File: src/rtl/instr_fetch_unit_if.sv
// Instruction-memory read port, decode-side valid/ready stream and redirect input
// bundled for the fetch unit. master = fetch unit, slave = memory/decode/branch side.
interface instr_fetch_unit_if #(
  parameter int DATA_WIDTH = 32,
  parameter int ADDR_WIDTH = 32
);
  logic [ADDR_WIDTH-1:0] instr_addr;
  logic [DATA_WIDTH-1:0] instr_data;
  logic                  redirect_valid;
  logic [ADDR_WIDTH-1:0] redirect_pc;
  logic                  out_valid;
  logic                  out_ready;
  logic [DATA_WIDTH-1:0] out_instr;
  logic [ADDR_WIDTH-1:0] out_pc;

  modport master (
    output instr_addr,
    input  instr_data,
    input  redirect_valid,
    input  redirect_pc,
    output out_valid,
    input  out_ready,
    output out_instr,
    output out_pc
  );

  modport slave (
    input  instr_addr,
    output instr_data,
    output redirect_valid,
    output redirect_pc,
    input  out_valid,
    output out_ready,
    input  out_instr,
    input  out_pc
  );
endinterface

File: src/rtl/instr_fetch_unit.sv
// Fetch unit: owns the fetch PC, captures same-cycle instruction data into an
// in-order {pc, instr} buffer and streams it to decode; redirect flushes and restarts.
module instr_fetch_unit #(
  parameter int                    DATA_WIDTH = 32,
  parameter int                    ADDR_WIDTH = 32,
  parameter logic [ADDR_WIDTH-1:0] RESET_PC   = '0,
  parameter int                    FIFO_DEPTH = 4
) (
  input logic                 clk,
  input logic                 rst,
  instr_fetch_unit_if.master  bus
);
  localparam int PTR_W = $clog2(FIFO_DEPTH);
  localparam int CNT_W = PTR_W + 1;
  localparam logic [CNT_W-1:0]      FULL_COUNT = CNT_W'(FIFO_DEPTH);
  localparam logic [ADDR_WIDTH-1:0] PC_STEP    = ADDR_WIDTH'(4);

  logic [ADDR_WIDTH-1:0] fetch_pc;
  logic [PTR_W-1:0]      wr_ptr;
  logic [PTR_W-1:0]      rd_ptr;
  logic [CNT_W-1:0]      count;

  logic [ADDR_WIDTH-1:0] pc_mem    [FIFO_DEPTH];
  logic [DATA_WIDTH-1:0] instr_mem [FIFO_DEPTH];

  logic not_empty;
  logic pop;
  logic push;

  assign not_empty = (count != '0);
  assign pop       = not_empty & bus.out_ready;
  // A full buffer still accepts a fetch when the head leaves in the same cycle.
  assign push      = ~bus.redirect_valid & ((count < FULL_COUNT) | pop);

  assign bus.instr_addr = fetch_pc;
  assign bus.out_valid  = not_empty;
  assign bus.out_instr  = not_empty ? instr_mem[rd_ptr] : '0;
  assign bus.out_pc     = not_empty ? pc_mem[rd_ptr]    : '0;

  // NOTE: sequential state uses non-blocking assignments so every register
  // samples pre-edge values, independent of statement order.
  always_ff @(posedge clk or posedge rst) begin
    if (rst) begin
      fetch_pc <= RESET_PC;
      wr_ptr   <= '0;
      rd_ptr   <= '0;
      count    <= '0;
    end else if (bus.redirect_valid) begin
      // Any pop in this cycle is dropped together with the rest of the buffer.
      fetch_pc <= {bus.redirect_pc[ADDR_WIDTH-1:2], 2'b00};
      wr_ptr   <= '0;
      rd_ptr   <= '0;
      count    <= '0;
    end else begin
      if (push) begin
        wr_ptr   <= wr_ptr + 1'b1;
        fetch_pc <= fetch_pc + PC_STEP;
      end
      if (pop) begin
        rd_ptr <= rd_ptr + 1'b1;
      end
      case ({push, pop})
        2'b10:   count <= count + 1'b1;
        2'b01:   count <= count - 1'b1;
        default: count <= count;
      endcase
    end
  end

  // NOTE: the storage array has no reset; count gates out_valid, so stale
  // contents are never observable and the array can map onto plain flops/RAM.
  always_ff @(posedge clk) begin
    if (push) begin
      pc_mem[wr_ptr]    <= fetch_pc;
      instr_mem[wr_ptr] <= bus.instr_data;
    end
  end
endmodule

File: src/flat_wrapper.sv
// flat-port wrapper written by rule: the top's interface ports become plain ports
module instr_fetch_unit_flat 
#(
  parameter int                    DATA_WIDTH = 32,
  parameter int                    ADDR_WIDTH = 32,
  parameter logic [ADDR_WIDTH-1:0] RESET_PC   = '0,
  parameter int                    FIFO_DEPTH = 4
)
  (clk, rst, bus_instr_addr, bus_instr_data, bus_redirect_valid, bus_redirect_pc, bus_out_valid, bus_out_ready, bus_out_instr, bus_out_pc);
  instr_fetch_unit_if #(.DATA_WIDTH(DATA_WIDTH), .ADDR_WIDTH(ADDR_WIDTH)) bus_i ();
  input logic clk;
  input logic rst;
  output wire logic [$bits(bus_i.instr_addr)-1:0] bus_instr_addr;
  input wire logic [$bits(bus_i.instr_data)-1:0] bus_instr_data;
  input wire logic [$bits(bus_i.redirect_valid)-1:0] bus_redirect_valid;
  input wire logic [$bits(bus_i.redirect_pc)-1:0] bus_redirect_pc;
  output wire logic [$bits(bus_i.out_valid)-1:0] bus_out_valid;
  input wire logic [$bits(bus_i.out_ready)-1:0] bus_out_ready;
  output wire logic [$bits(bus_i.out_instr)-1:0] bus_out_instr;
  output wire logic [$bits(bus_i.out_pc)-1:0] bus_out_pc;
  assign bus_instr_addr = bus_i.instr_addr;
  assign bus_i.instr_data = bus_instr_data;
  assign bus_i.redirect_valid = bus_redirect_valid;
  assign bus_i.redirect_pc = bus_redirect_pc;
  assign bus_out_valid = bus_i.out_valid;
  assign bus_i.out_ready = bus_out_ready;
  assign bus_out_instr = bus_i.out_instr;
  assign bus_out_pc = bus_i.out_pc;
  instr_fetch_unit #(.DATA_WIDTH(DATA_WIDTH), .ADDR_WIDTH(ADDR_WIDTH), .RESET_PC(RESET_PC), .FIFO_DEPTH(FIFO_DEPTH)) u_core (.clk(clk), .rst(rst), .bus(bus_i));
endmodule
File: config.mk
export PLATFORM = ihp-sg13g2
export DESIGN_NAME = instr_fetch_unit_flat
export DESIGN_NICKNAME = d
export VERILOG_FILES = /design/src/rtl/instr_fetch_unit_if.sv /design/src/rtl/instr_fetch_unit.sv /design/src/flat_wrapper.sv
export SDC_FILE = /design/constraint.sdc
export NUM_CORES = 1
export LEC_CHECK = 0
export ABC_AREA = 1
export BUFFER_PORTS_ARGS = -buffer_cell sg13g2_buf_1
export CAP_MARGIN = 20
export CORE_MARGIN = 20
export CORE_UTILIZATION = 61
export CTS_BUF_LIST = sg13g2_buf_4 sg13g2_buf_8 sg13g2_buf_16
export DETAILED_ROUTE_END_ITERATION = 8
export GPL_TIMING_DRIVEN = 0
export PLACE_DENSITY_LB_ADDON = 0.1
export SYNTH_ARGS = -nofsm -noshare
export SYNTH_HDL_FRONTEND = slang
export SYNTH_SLANG_ARGS = --single-unit
File: constraint.sdc
create_clock -name clk -period 6.2 [get_ports clk]
set_input_delay 0.93 -clock clk [delete_from_list [all_inputs] [get_ports clk]]
set_output_delay 0.93 -clock clk [all_outputs]
set_load 0.005 [all_outputs]
==> results of run 1 <==
-- sequential cells by signal, summed over array words and instances, names as in the netlist --
register               cells
u_core.bus.instr_addr     30
u_core.count               3
u_core.instr_mem         128
u_core.pc_mem            120
u_core.rd_ptr              2
u_core.wr_ptr              2
-- cell type report --
type | count | area (sq um) | area share
flip-flops and latches | 285 | 14000 | 0.458
plain buffers | 121 | 911 | 0.0299
tie cells | 252 | 1830 | 0.0600
clock buffers | 50 | 2050 | 0.0672
repair buffers | 270 | 1960 | 0.0643
multi-input cells | 1037 | 9000 | 0.295
inverters | 142 | 777 | 0.0255
-- per-layer routing --
metal	track usage	vias to the layer above
Metal5	0	-
Metal2	0.345	5911
Metal4	0.00614	17
Metal1	-	6332
Metal3	0.217	580
-- synth_stat cells --
cell type / number
inv_1: 140
a22oi_1: 20
nand2b_1: 125
nand2_1: 289
dfrbpq_1: 285
xnor2_1: 10
buf_8: 1
buf_4: 2
nand4_1: 4
tiehi: 1
nand3b_1: 2
o21ai_1: 332
buf_2: 1
nor2_1: 18
buf_1: 117
nand3_1: 92
nor2_2: 1
tielo: 1
nor3_1: 4
nand2_2: 3
a21oi_1: 132
nor3_2: 5
inv_2: 2
-- metrics by stage --
stage | hold WS [ps] | cell area [sq um] | std cells | worst slack [ps]
after floorplan | 266 | 26500 | 1837 | 4100
after global placement | 274 | 27600 | 1994 | 3530
after detailed placement | 278 | 28400 | 2107 | 3200
after CTS | 287 | 30500 | 2157 | 2960
after global routing | 291 | 30500 | 2157 | 2790
final | 284 | 30500 | 2157 | 2940
-- cell families after synthesis --
logic type | synth area share
AND/OR/NAND/NOR | 0.180
AO/OA/AOI/OAI | 0.179
flip-flops | 0.566
buffers and inverters | 0.0684
XOR/XNOR | 0.00589
other | 0.000589
-- how the worst min path moves through the flow --
stage / start / end / cells after the start
2_1_floorplan: u_core.instr_mem[0][0]$_DFFE_PP_ / u_core.instr_mem[0][0]$_DFFE_PP_ / 2
3_3_place_gp: u_core.pc_mem[1][23]$_DFFE_PP_ / u_core.pc_mem[1][23]$_DFFE_PP_ / 2
6_report: u_core.instr_mem[1][0]$_DFFE_PP_ / u_core.instr_mem[1][0]$_DFFE_PP_ / 2
5_1_grt: u_core.instr_mem[1][0]$_DFFE_PP_ / u_core.instr_mem[1][0]$_DFFE_PP_ / 2
3_5_place_dp: u_core.instr_mem[1][5]$_DFFE_PP_ / u_core.instr_mem[1][5]$_DFFE_PP_ / 2
4_1_cts: u_core.pc_mem[0][17]$_DFFE_PP_ / u_core.pc_mem[0][17]$_DFFE_PP_ / 2
-- placed cells by master, fill, tap and decap left out, types with 4 or more instances in the layout --
master and n:
nor2_1 18, nand3_1 92, tiehi 248, buf_8 11, buf_1 387, a22oi_1 20
nand4_1 4, dfrbpq_1 285, xnor2_1 10, a21oi_1 132, tielo 4, o21ai_1 332
nor3_1 4, buf_16 40, nand2b_1 125, nor3_2 5, nand2_1 289, inv_1 140
-- power by group --
part	switching (W)	internal (W)	total, W
clock	0.000549	0.00105	0.00160
combinational	0.000527	0.000333	0.000861
sequential	0.000174	0.00317	0.00334
total	0.00125	0.00455	0.00580
-- worst max-delay path, stage by stage, from the launching register on --
cell	delay, ps
dfrbpq_1	170
buf_1	120
buf_1	190
inv_1	270
buf_1	190
buf_1	250
buf_1	190
buf_1	270
o21ai_1	150
a21oi_1	120
buf_1	110
==> results by group, run 1 <==
Synth
  – Yosys top cell area share: 0.566
  – Post-Syn Area per Cell: 15.5 sq um
  – Synth area leader: dfrbpq_1
  – Most area-consuming cells after synthesis: dfrbpq_1 (57%), o21ai_1 (12%), nand2_1 (8.5%)
  – Post-Syn Instances: 1,587
  – Synth Register Bits: 285
  – Sequential share of the synthesized area: 0.566
  – Syn. warnings: 1
  – Post-synthesis cell type count: 23
  – Mapped cell area: 24,700 sq um

Floorplan
  – Chip Height: 241 um
  – I/O pin total: 165
  – FP Rows: 52
  – Core Box Area: 39,400 sq um
  – Die Area: 58,100 sq um
  – Starting density of the core: 0.625
  – Die width: 241 um
  – # Taps: 0

Critical path
  – R2r endpoint: u_core.bus.instr_addr[29]$_DFFE_PP0P_
  – Worst EP arrival: 2330 ps
  – R2r setup slk: 3490 ps
  – Crit Path Category: flip-flop to output pin
  – Crit-path max FO: 8
  – CP Launch Type: flip-flop
  – Setup crit end kind: output pin
  – R2r worst-path depth: 16
  – Worst Setup SP: u_core.rd_ptr[0]$_DFFE_PP0P_
  – CP Capture Point: bus_out_pc[13]
  – Worst r2r src: u_core.bus.instr_addr[3]$_DFFE_PP0P_
  – Critical path required time: 5270 ps

Pwr
  – Total power: 0.00580 W
  – Pwr dens: 190 nW/um^2
  – Peak supply drop: 0.00574 V
  – Lkg Pwr: 740 nW

Global routing
  – Global-route wire length before repair: 93.1 mm
  – Vias in the first global route: 12.6k
  – Tot GR Track Use: 0.139
  – Initial antenna violation count: 0
  – Largest net degree at the start of global routing: 9
  – Total gr overflow: 0

STA
  – Count of pins over their slew limit: 0
  – Slew HR: 0.873
  – Worst Tran Pin Value: 317 ps
  – Final Hold Fails: 0
  – RSZ-0062 raised after global routing: false
  – Setup TNS: 0 ps
  – Tcrit/Tclk final: 0.526
  – Tmin final: 3260 ps
  – Setup-failing EPs final: 0
  – Clk_skew: 11.5 ps
  – Pins over their fanout limit: 0
  – Maximum operating frequency: 307 MHz

CTS
  – Clk sinks: 285
  – # hold bufs at CTS: 0
  – Post-cts sizing count: 0
  – CTS clk-pin slew, worst paths: 30 ps
  – Max Root-Sink Buffers: 3
  – CTS root buf: buf_8
  – Skew-Pair Late Insertion Delay: 310 ps
  – TritonCTS Buffers: 45
  – Post-CTS setup buffers: 0
  – CTS tree: built
  – Htree depth: 3

Layout
  – Fin util: 0.773
  – Layout cell share with drive strength beyond 1: 0.0301
  – ANT cells: 0
  – # nets final: 2,222
  – Area Growth Syn to Fin: 23.6%
  – Layout filler cell count: 1,758

Run status
  – Status: finished clean

Placed design
  – Final HPWL DP: 47.4 mm
  – Number of port buffers: 157
  – GP Congestion: 0.529

Detailed routing
  – Metal3 Wirelength: 27.3 mm
  – Routed wire length: 62.1 mm
  – First-pass iteration count of the detailed router: 4
  – # DRC: 0
  – DR vias: 12.8k
  – WL per Instance: 28.8 um
  – Final ANT Viol Nets: 0
  – Metal2 WL: 30.5 mm
  – Highest Signal Layer: Metal5
  – Starting DRC count in detailed routing: 864
  – Vias per cell: 5.95
  – Metal4 WL: 4.20 mm

Job
  – Max-Cap Viols: 0

Worst hold path
  – Hold Crit Class: flip-flop to flip-flop
Power figures use the tool's default switching activity.
==> run 2: changes to the inputs <==
--- a/config.mk
+++ b/config.mk
@@ -5,11 +5,11 @@
 export SDC_FILE = /design/constraint.sdc
 export NUM_CORES = 1
 export LEC_CHECK = 0
-export ABC_AREA = 1
+export ABC_AREA = 0
 export BUFFER_PORTS_ARGS = -buffer_cell sg13g2_buf_1
 export CAP_MARGIN = 20
 export CORE_MARGIN = 20
-export CORE_UTILIZATION = 61
+export CORE_UTILIZATION = 58
 export CTS_BUF_LIST = sg13g2_buf_4 sg13g2_buf_8 sg13g2_buf_16
 export DETAILED_ROUTE_END_ITERATION = 8
 export GPL_TIMING_DRIVEN = 0
==> constraint.sdc (replaced) <==
create_clock -name clk -period 3.2 [get_ports clk]
set_input_delay 0.48 -clock clk [delete_from_list [all_inputs] [get_ports clk]]
set_output_delay 0.48 -clock clk [all_outputs]
set_load 0.005 [all_outputs]
==> results by group, run 2 <==
Synth
  – Synth area leader: dfrbpq_1
  – Compound-Gate Fraction of Synth Area: 0.0120 (-0.167)
  – Most area-consuming cells after synthesis: dfrbpq_1 (58%), mux2_1 (18%), mux4_1 (9.7%)
  – Post-synthesis mux area share: 0.283 (+0.283)
  – Synth Register Bits: 285 (unchanged)
  – Post-Syn Area per Cell: 25.8 sq um (+66%)
  – Mapped cell area: 24,200 sq um (-1.7%)
  – Simple-gate share of the synthesized area: 0.0672 (-0.112)
  – Yosys top cell area share: 0.576 (+0.00977)
  – Post-synthesis cell type count: 33 (+43%)
  – Main synth FF type: dfrbpq_1
  – Post-synth top cells: dfrbpq_1 (285), mux2_1 (243), and2_1 (65)
  – Syn. warnings: 1 (unchanged)
  – Sequential share of the synthesized area: 0.576 (+0.00977)
  – Xor/xnor share of the synthesized area: 0.0168 (+0.0109)
  – Post-Syn Instances: 939 (-41%)
  – Most common cell in the netlist: dfrbpq_1
  – Combinational family with the most area after synthesis: multiplexers

STA
  – Clk_skew: 4.97 ps (-6.50 ps)
  – Count of pins over their slew limit: 0 (unchanged)
  – Fin Hold WS: 292 ps (+7.95 ps)
  – Final Hold Fails: 0 (unchanged)
  – Setup-failing EPs final: 0 (unchanged)
  – Slew HR: 0.809 (-0.0644)
  – Setup ws final: 698 ps (-2240 ps)
  – Tmin final: 2500 ps
  – Setup TNS: 0 ps (unchanged)
  – RSZ-0062 raised after global routing: false
  – Worst Tran Pin Value: 479 ps (+162 ps)
  – Maximum operating frequency: 400 MHz
  – Pins over their fanout limit: 0 (unchanged)
  – Tcrit/Tclk final: 0.782

Placed design
  – GP Congestion: 0.543 (+2.6%)
  – Number of port buffers: 157 (unchanged)
  – Placement Setup Slack: 967 ps (-2230 ps)
  – Final HPWL DP: 35.0 mm (-26%)

CTS
  – Htree depth: 3 (unchanged)
  – CTS tree: built
  – CTS clk-pin slew, worst paths: 30 ps (about the same)
  – Max Root-Sink Buffers: 3 (unchanged)
  – Skew-Pair Late Insertion Delay: 300 ps (about the same)
  – Post-cts sizing count: 0 (unchanged)
  – TritonCTS Buffers: 45 (unchanged)
  – # hold bufs at CTS: 0 (unchanged)
  – CTS root buf: buf_8
  – Post-CTS setup buffers: 0 (unchanged)
  – Clk sinks: 285 (unchanged)

Critical path
  – Worst EP arrival: 2020 ps (-310 ps)
  – Critical path required time: 2720 ps (-2550 ps)
  – R2r setup slk: 1280 ps (-2210 ps)
  – Cell Chain, Critical Path: buf_2 > buf_1 > buf_2 > buf_1 > mux4_1 > and2_1 > buf_1
  – Crit-path max FO: 8 (unchanged)
  – Crit Path Category: flip-flop to output pin
  – CP bufs+invs: 5 (-3)
  – Setup crit end kind: output pin
  – R2r worst-path depth: 11 (-5)
  – Worst r2r src: u_core.bus.instr_addr[4]$_DFFE_PP0P_
  – R2r endpoint: u_core.bus.instr_addr[22]$_DFFE_PP0P_
  – Slowest CP cell: buf_1
  – CP top delay family: buffers and inverters
  – Largest stage delay, worst path: 410 ps (+140 ps)
  – Cell mode on critical path: buf_1
  – CP Launch Type: flip-flop

Run status
  – Status: finished clean

Global routing
  – Tot GR Track Use: 0.101 (-0.0374)
  – Initial antenna violation count: 0 (unchanged)
  – GRT Metal2 Usage: 0.249 (-0.0960)
  – Metal3 Use GR: 0.163 (-0.0541)
  – Vias in the first global route: 9,173 (-27%)
  – Global-route wire length before repair: 68.9 mm (-26%)
  – Metal4 GRT Util: 0.00125 (-0.00489)
  – Total gr overflow: 0 (unchanged)
  – Largest net degree at the start of global routing: 11 (+2)
  – GRT busiest layer: Metal2

Floorplan
  – # Taps: 0 (unchanged)
  – I/O pin total: 165 (unchanged)
  – Die width: 244 um (+1.4%)
  – Core Box Area: 40,900 sq um (+3.6%)
  – Die Area: 59,800 sq um (+2.8%)
  – Chip Height: 244 um (+1.4%)
  – FP Rows: 53 (+1.9%)
  – Starting density of the core: 0.593 (-0.0322)

Layout
  – Fin util: 0.728 (-0.0453)
  – Area Growth Syn to Fin: 22.7%
  – ANT cells: 0 (unchanged)
  – Largest register FFs: 128 (unchanged)
  – Most common cell after layout, fill and taps aside: dfrbpq_1
  – # nets final: 1,529 (-31%)
  – Most frequent cells in the layout: dfrbpq_1 (285), buf_1 (263), tiehi (248), mux2_1 (243), and2_1 (65)
  – Largest register by flop count: u_core.instr_mem
  – Layout cell share with drive strength beyond 1: 0.0799 (+0.0498)

Job
  – Max-Cap Viols: 0 (unchanged)

Worst hold path
  – Hold Startpoint: u_core.pc_mem[3][19]$_DFFE_PP_
  – Hold Crit Class: flip-flop to flip-flop
  – WHS Endpoint: u_core.pc_mem[3][19]$_DFFE_PP_
  – Hold path depth: 2 (unchanged)

Detailed routing
  – Final ANT Viol Nets: 0 (unchanged)
  – DR vias: 8,399 (-35%)
  – Routed wire length: 45.5 mm (-27%)
  – First-pass iteration count of the detailed router: 4 (unchanged)
  – Vias per cell: 5.74 (-3.6%)
  – # DRC: 0 (unchanged)
  – Starting DRC count in detailed routing: 402 (-53%)
  – WL per Instance: 31.1 um (+8.0%)

Pwr
  – Peak supply drop: 0.00514 V (-11%)
  – Lkg Pwr: 917 nW (+24%)
  – Pwr dens: 382 nW/um^2 (+100%)
run 2: worst reg2reg max path: cells and delay by family, from the launching register on:
family	cells	stage delay [ps]
buffers and inverters	6	920
AND/OR/NAND/NOR	3	430
flip-flops	1	170
XOR/XNOR	1	130
AO/OA/AOI/OAI	1	130
run 2: kinds of logic after synthesis:
logic type                count (synthesis)
DFF                                     285
other                                     2
xor gates and xnor gates                 28
buffers and inverters                   104
and+or+nand+nor                         179
muxes                                   309
AOI/OAI and AO/OA                        32
run 2: worst max path at each step:
stage / from / cells after the start / slack, ps / to
floorplan: bus_out_ready / 8 / 1810 / u_core.bus.instr_addr[22]$_DFFE_PP0P_
global placement: rst / 2 / 1450 / u_core.bus.instr_addr[28]$_DFFE_PP0P_
detailed placement: bus_out_ready / 12 / 970 / u_core.bus.instr_addr[22]$_DFFE_PP0P_
finish: u_core.rd_ptr[0]$_DFFE_PP0P_ / 7 / 700 / bus_out_pc[19]
global route: u_core.rd_ptr[0]$_DFFE_PP0P_ / 7 / 530 / bus_out_pc[14]
CTS: u_core.rd_ptr[0]$_DFFE_PP0P_ / 7 / 650 / bus_out_pc[19]
run 2: per-layer routing:
metal,share of wire,wire [um],vias up
Metal1,-,-,4452
Metal2,0.53,24300,3831
Metal3,0.45,20400,114
Metal4,0.019,860,2
Metal5,0.00035,16,-
run 2: layout make-up:
cell class / instances / area [sq um]
sequential: 285 / 14000
fill: 1685 / 11100
multi-input combinational: 548 / 9180
clock buffer: 50 / 2050
tie: 252 / 1830
timing repair buffer: 225 / 1630
buffer: 100 / 1070
inverter: 4 / 23.6
run 2: where the power goes:
| group | total, W | switching, W | internal, W |
|---|---|---|---|
| registers | 0.00666 | 0.000379 | 0.00628 |
| clock network | 0.00307 | 0.00103 | 0.00204 |
| logic | 0.00164 | 0.000593 | 0.00105 |
| total | 0.0114 | 0.00200 | 0.00936 |
run 2: per-stage QoR:
stage                     power [W]  instances  cell area [sq um]
after CTS                    0.0114       1463              29700
final                        0.0114       1464              29700
after global routing         0.0118       1464              29700
after floorplan             0.00779       1189              26100
after detailed placement    0.00834       1413              27700
after global placement      0.00823       1346              27200
==> run 3: changes to the inputs <==
==> constraint.sdc (replaced) <==
create_clock -name clk -period 2.57 [get_ports clk]
set_input_delay 0.3855 -clock clk [delete_from_list [all_inputs] [get_ports clk]]
set_output_delay 0.3855 -clock clk [all_outputs]
set_load 0.005 [all_outputs]
==> results by group, run 3 (synthesis gave the netlist of run 2 again) <==
Floorplan
  – Core Box Area: 40,900 sq um (unchanged)
  – Die Area: 59,800 sq um (unchanged)
  – Chip Height: 244 um (unchanged)
  – Die width: 244 um (unchanged)
  – I/O pin total: 165 (unchanged)
  – Starting density of the core: 0.593 (unchanged)
  – FP Rows: 53 (unchanged)
  – # Taps: 0 (unchanged)

STA
  – Slew HR: 0.819 (+0.00988)
  – Worst Tran Pin Value: 454 ps (-24.8 ps)
  – Setup ws final: 239 ps (-460 ps)
  – Maximum operating frequency: 429 MHz
  – Final Hold Fails: 0 (unchanged)
  – Count of pins over their slew limit: 0 (unchanged)
  – RSZ-0062 raised after global routing: false
  – Tcrit/Tclk final: 0.907
  – Pins over their fanout limit: 0 (unchanged)
  – Clk_skew: 5.15 ps (+0.177 ps)
  – Tmin final: 2330 ps
  – Setup-failing EPs final: 0 (unchanged)
  – Setup TNS: 0 ps (unchanged)

Global routing
  – Global-route wire length before repair: 68.9 mm (unchanged)
  – Total gr overflow: 0 (unchanged)
  – Initial antenna violation count: 0 (unchanged)
  – Largest net degree at the start of global routing: 11 (unchanged)
  – Vias in the first global route: 9,173 (unchanged)
  – Tot GR Track Use: 0.101 (unchanged)

Detailed routing
  – # DRC: 0 (unchanged)
  – Starting DRC count in detailed routing: 399 (-0.75%)
  – Final ANT Viol Nets: 0 (unchanged)
  – First-pass iteration count of the detailed router: 4 (unchanged)
  – WL per Instance: 31.1 um (about the same)
  – Vias per cell: 5.73 (-0.18%)
  – DR vias: 8,384 (-0.18%)
  – Routed wire length: 45.5 mm (about the same)

Layout
  – Layout filler cell count: 1,686 (+0.059%)
  – ANT cells: 0 (unchanged)
  – Layout cell share with drive strength beyond 1: 0.0806 (+0.000683)
  – Largest register by flop count: u_core.instr_mem
  – Area Growth Syn to Fin: 22.7% (about the same)
  – Most common cell after layout, fill and taps aside: dfrbpq_1
  – Largest register FFs: 128 (unchanged)
  – Fin cells: 1,464 (unchanged)
  – Most frequent cells in the layout: dfrbpq_1 (285), buf_1 (262), tiehi (248), mux2_1 (243), and2_1 (65)
  – # nets final: 1,529 (unchanged)

Pwr
  – Total power: 0.0141 W (+25%)
  – Pwr dens: 476 nW/um^2 (+24%)
  – Peak supply drop: 0.00641 V (+25%)
  – Lkg Pwr: 917 nW (about the same)

CTS
  – Max Root-Sink Buffers: 3 (unchanged)
  – CTS tree: built
  – # hold bufs at CTS: 0 (unchanged)
  – CTS clk-pin slew, worst paths: 30 ps (about the same)
  – Skew-Pair Late Insertion Delay: 300 ps (about the same)
  – Clk sinks: 285 (unchanged)
  – CTS root buf: buf_8
  – TritonCTS Buffers: 45 (unchanged)
  – Htree depth: 3 (unchanged)
  – Post-CTS setup buffers: 0 (unchanged)

Placed design
  – Placement Setup Slack: 431 ps (-536 ps)
  – Placed Cells: 1,413 (unchanged)
  – Final HPWL DP: 35.0 mm (unchanged)
  – Number of port buffers: 157 (unchanged)
  – GP Congestion: 0.543 (unchanged)

Critical path
  – Worst EP arrival: 1950 ps (-70 ps)
  – Cell Chain, Critical Path: buf_2 > buf_1 > buf_2 > buf_1 > mux4_1 > and2_1 > buf_1
  – Critical path required time: 2180 ps (-540 ps)
  – Crit-path max FO: 8 (unchanged)
  – Crit Path Category: flip-flop to output pin
  – Setup crit end kind: output pin
  – CP Launch Type: flip-flop
  – Cell mode on critical path: buf_1
  – Worst r2r src: u_core.count[2]$_DFFE_PP0P_
  – Largest stage delay, worst path: 390 ps (-20 ps)
  – Worst Setup SP: u_core.rd_ptr[0]$_DFFE_PP0P_
  – Slowest CP cell: buf_1

Run status
  – Status: finished clean

Job
  – Max-Cap Viols: 0 (unchanged)

Worst hold path
  – Hold Startpoint: bus_redirect_pc[15]
  – Hold Crit Class: primary input to flip-flop
==> run 3: final cells by class <==
cell class,instances,area [sq um],area share
plain buffers,100,1070,0.0358
clock buffers,50,2050,0.0689
inverters,4,23.6,0.000793
multi-input cells,548,9180,0.309
flip-flops and latches,285,14000,0.469
tie cells,252,1830,0.0615
repair buffers,225,1630,0.0550
==> run 3: final timing paths <==
path | to | slack (ps) | depth (start not counted)
max | bus_out_pc[13] | 240 | 7
min | u_core.bus.instr_addr[15]$_DFFE_PP0P_ | 240 | 3
max reg2reg | u_core.bus.instr_addr[22]$_DFFE_PP0P_ | 660 | 11
min reg2reg | u_core.pc_mem[3][19]$_DFFE_PP_ | 290 | 2
max in group asynchronous | u_core.bus.instr_addr[19]$_DFFE_PP0P_ | 1260 | 6
min in group asynchronous | u_core.wr_ptr[0]$_DFFE_PP0P_ | 470 | 3
==> run 3: worst max-delay path, delay by kind of cell (launching register included) <==
family        cells  cell delay, ps
mux               1             330
buf+inv           5            1050
simple gates      1             100
flops             1             170
==> run 3: repair_timing <==
action                     in CTS  in global routing
hold endpoints to repair        0                  0
setup endpoints to repair       0                  1
gates resized for setup         0                  1
==> run 3: per-layer routing <==
metal	vias to the layer above	routed length [um]	track usage
Metal5	-	0	0
Metal2	3803	24100	0.249
Metal4	0	1070	0.00125
Metal3	128	20400	0.163
Metal1	4453	-	-
==> run 3: report_power, final <==
part	internal (W)	switching [W]	total [W]
combinational	0.00130	0.000737	0.00204
sequential	0.00782	0.000471	0.00829
clock	0.00254	0.00128	0.00382
total	0.0117	0.00249	0.0141
==> run 3: metrics by stage <==
stage / hold slack, ps / instance area, sq um / utilization
after CTS: 220 / 29700 / 0.728
final: 245 / 29700 / 0.728
after global routing: 219 / 29700 / 0.728
after floorplan: 262 / 26100 / -
after global placement: 277 / 27200 / 0.665
after detailed placement: 286 / 27700 / 0.677
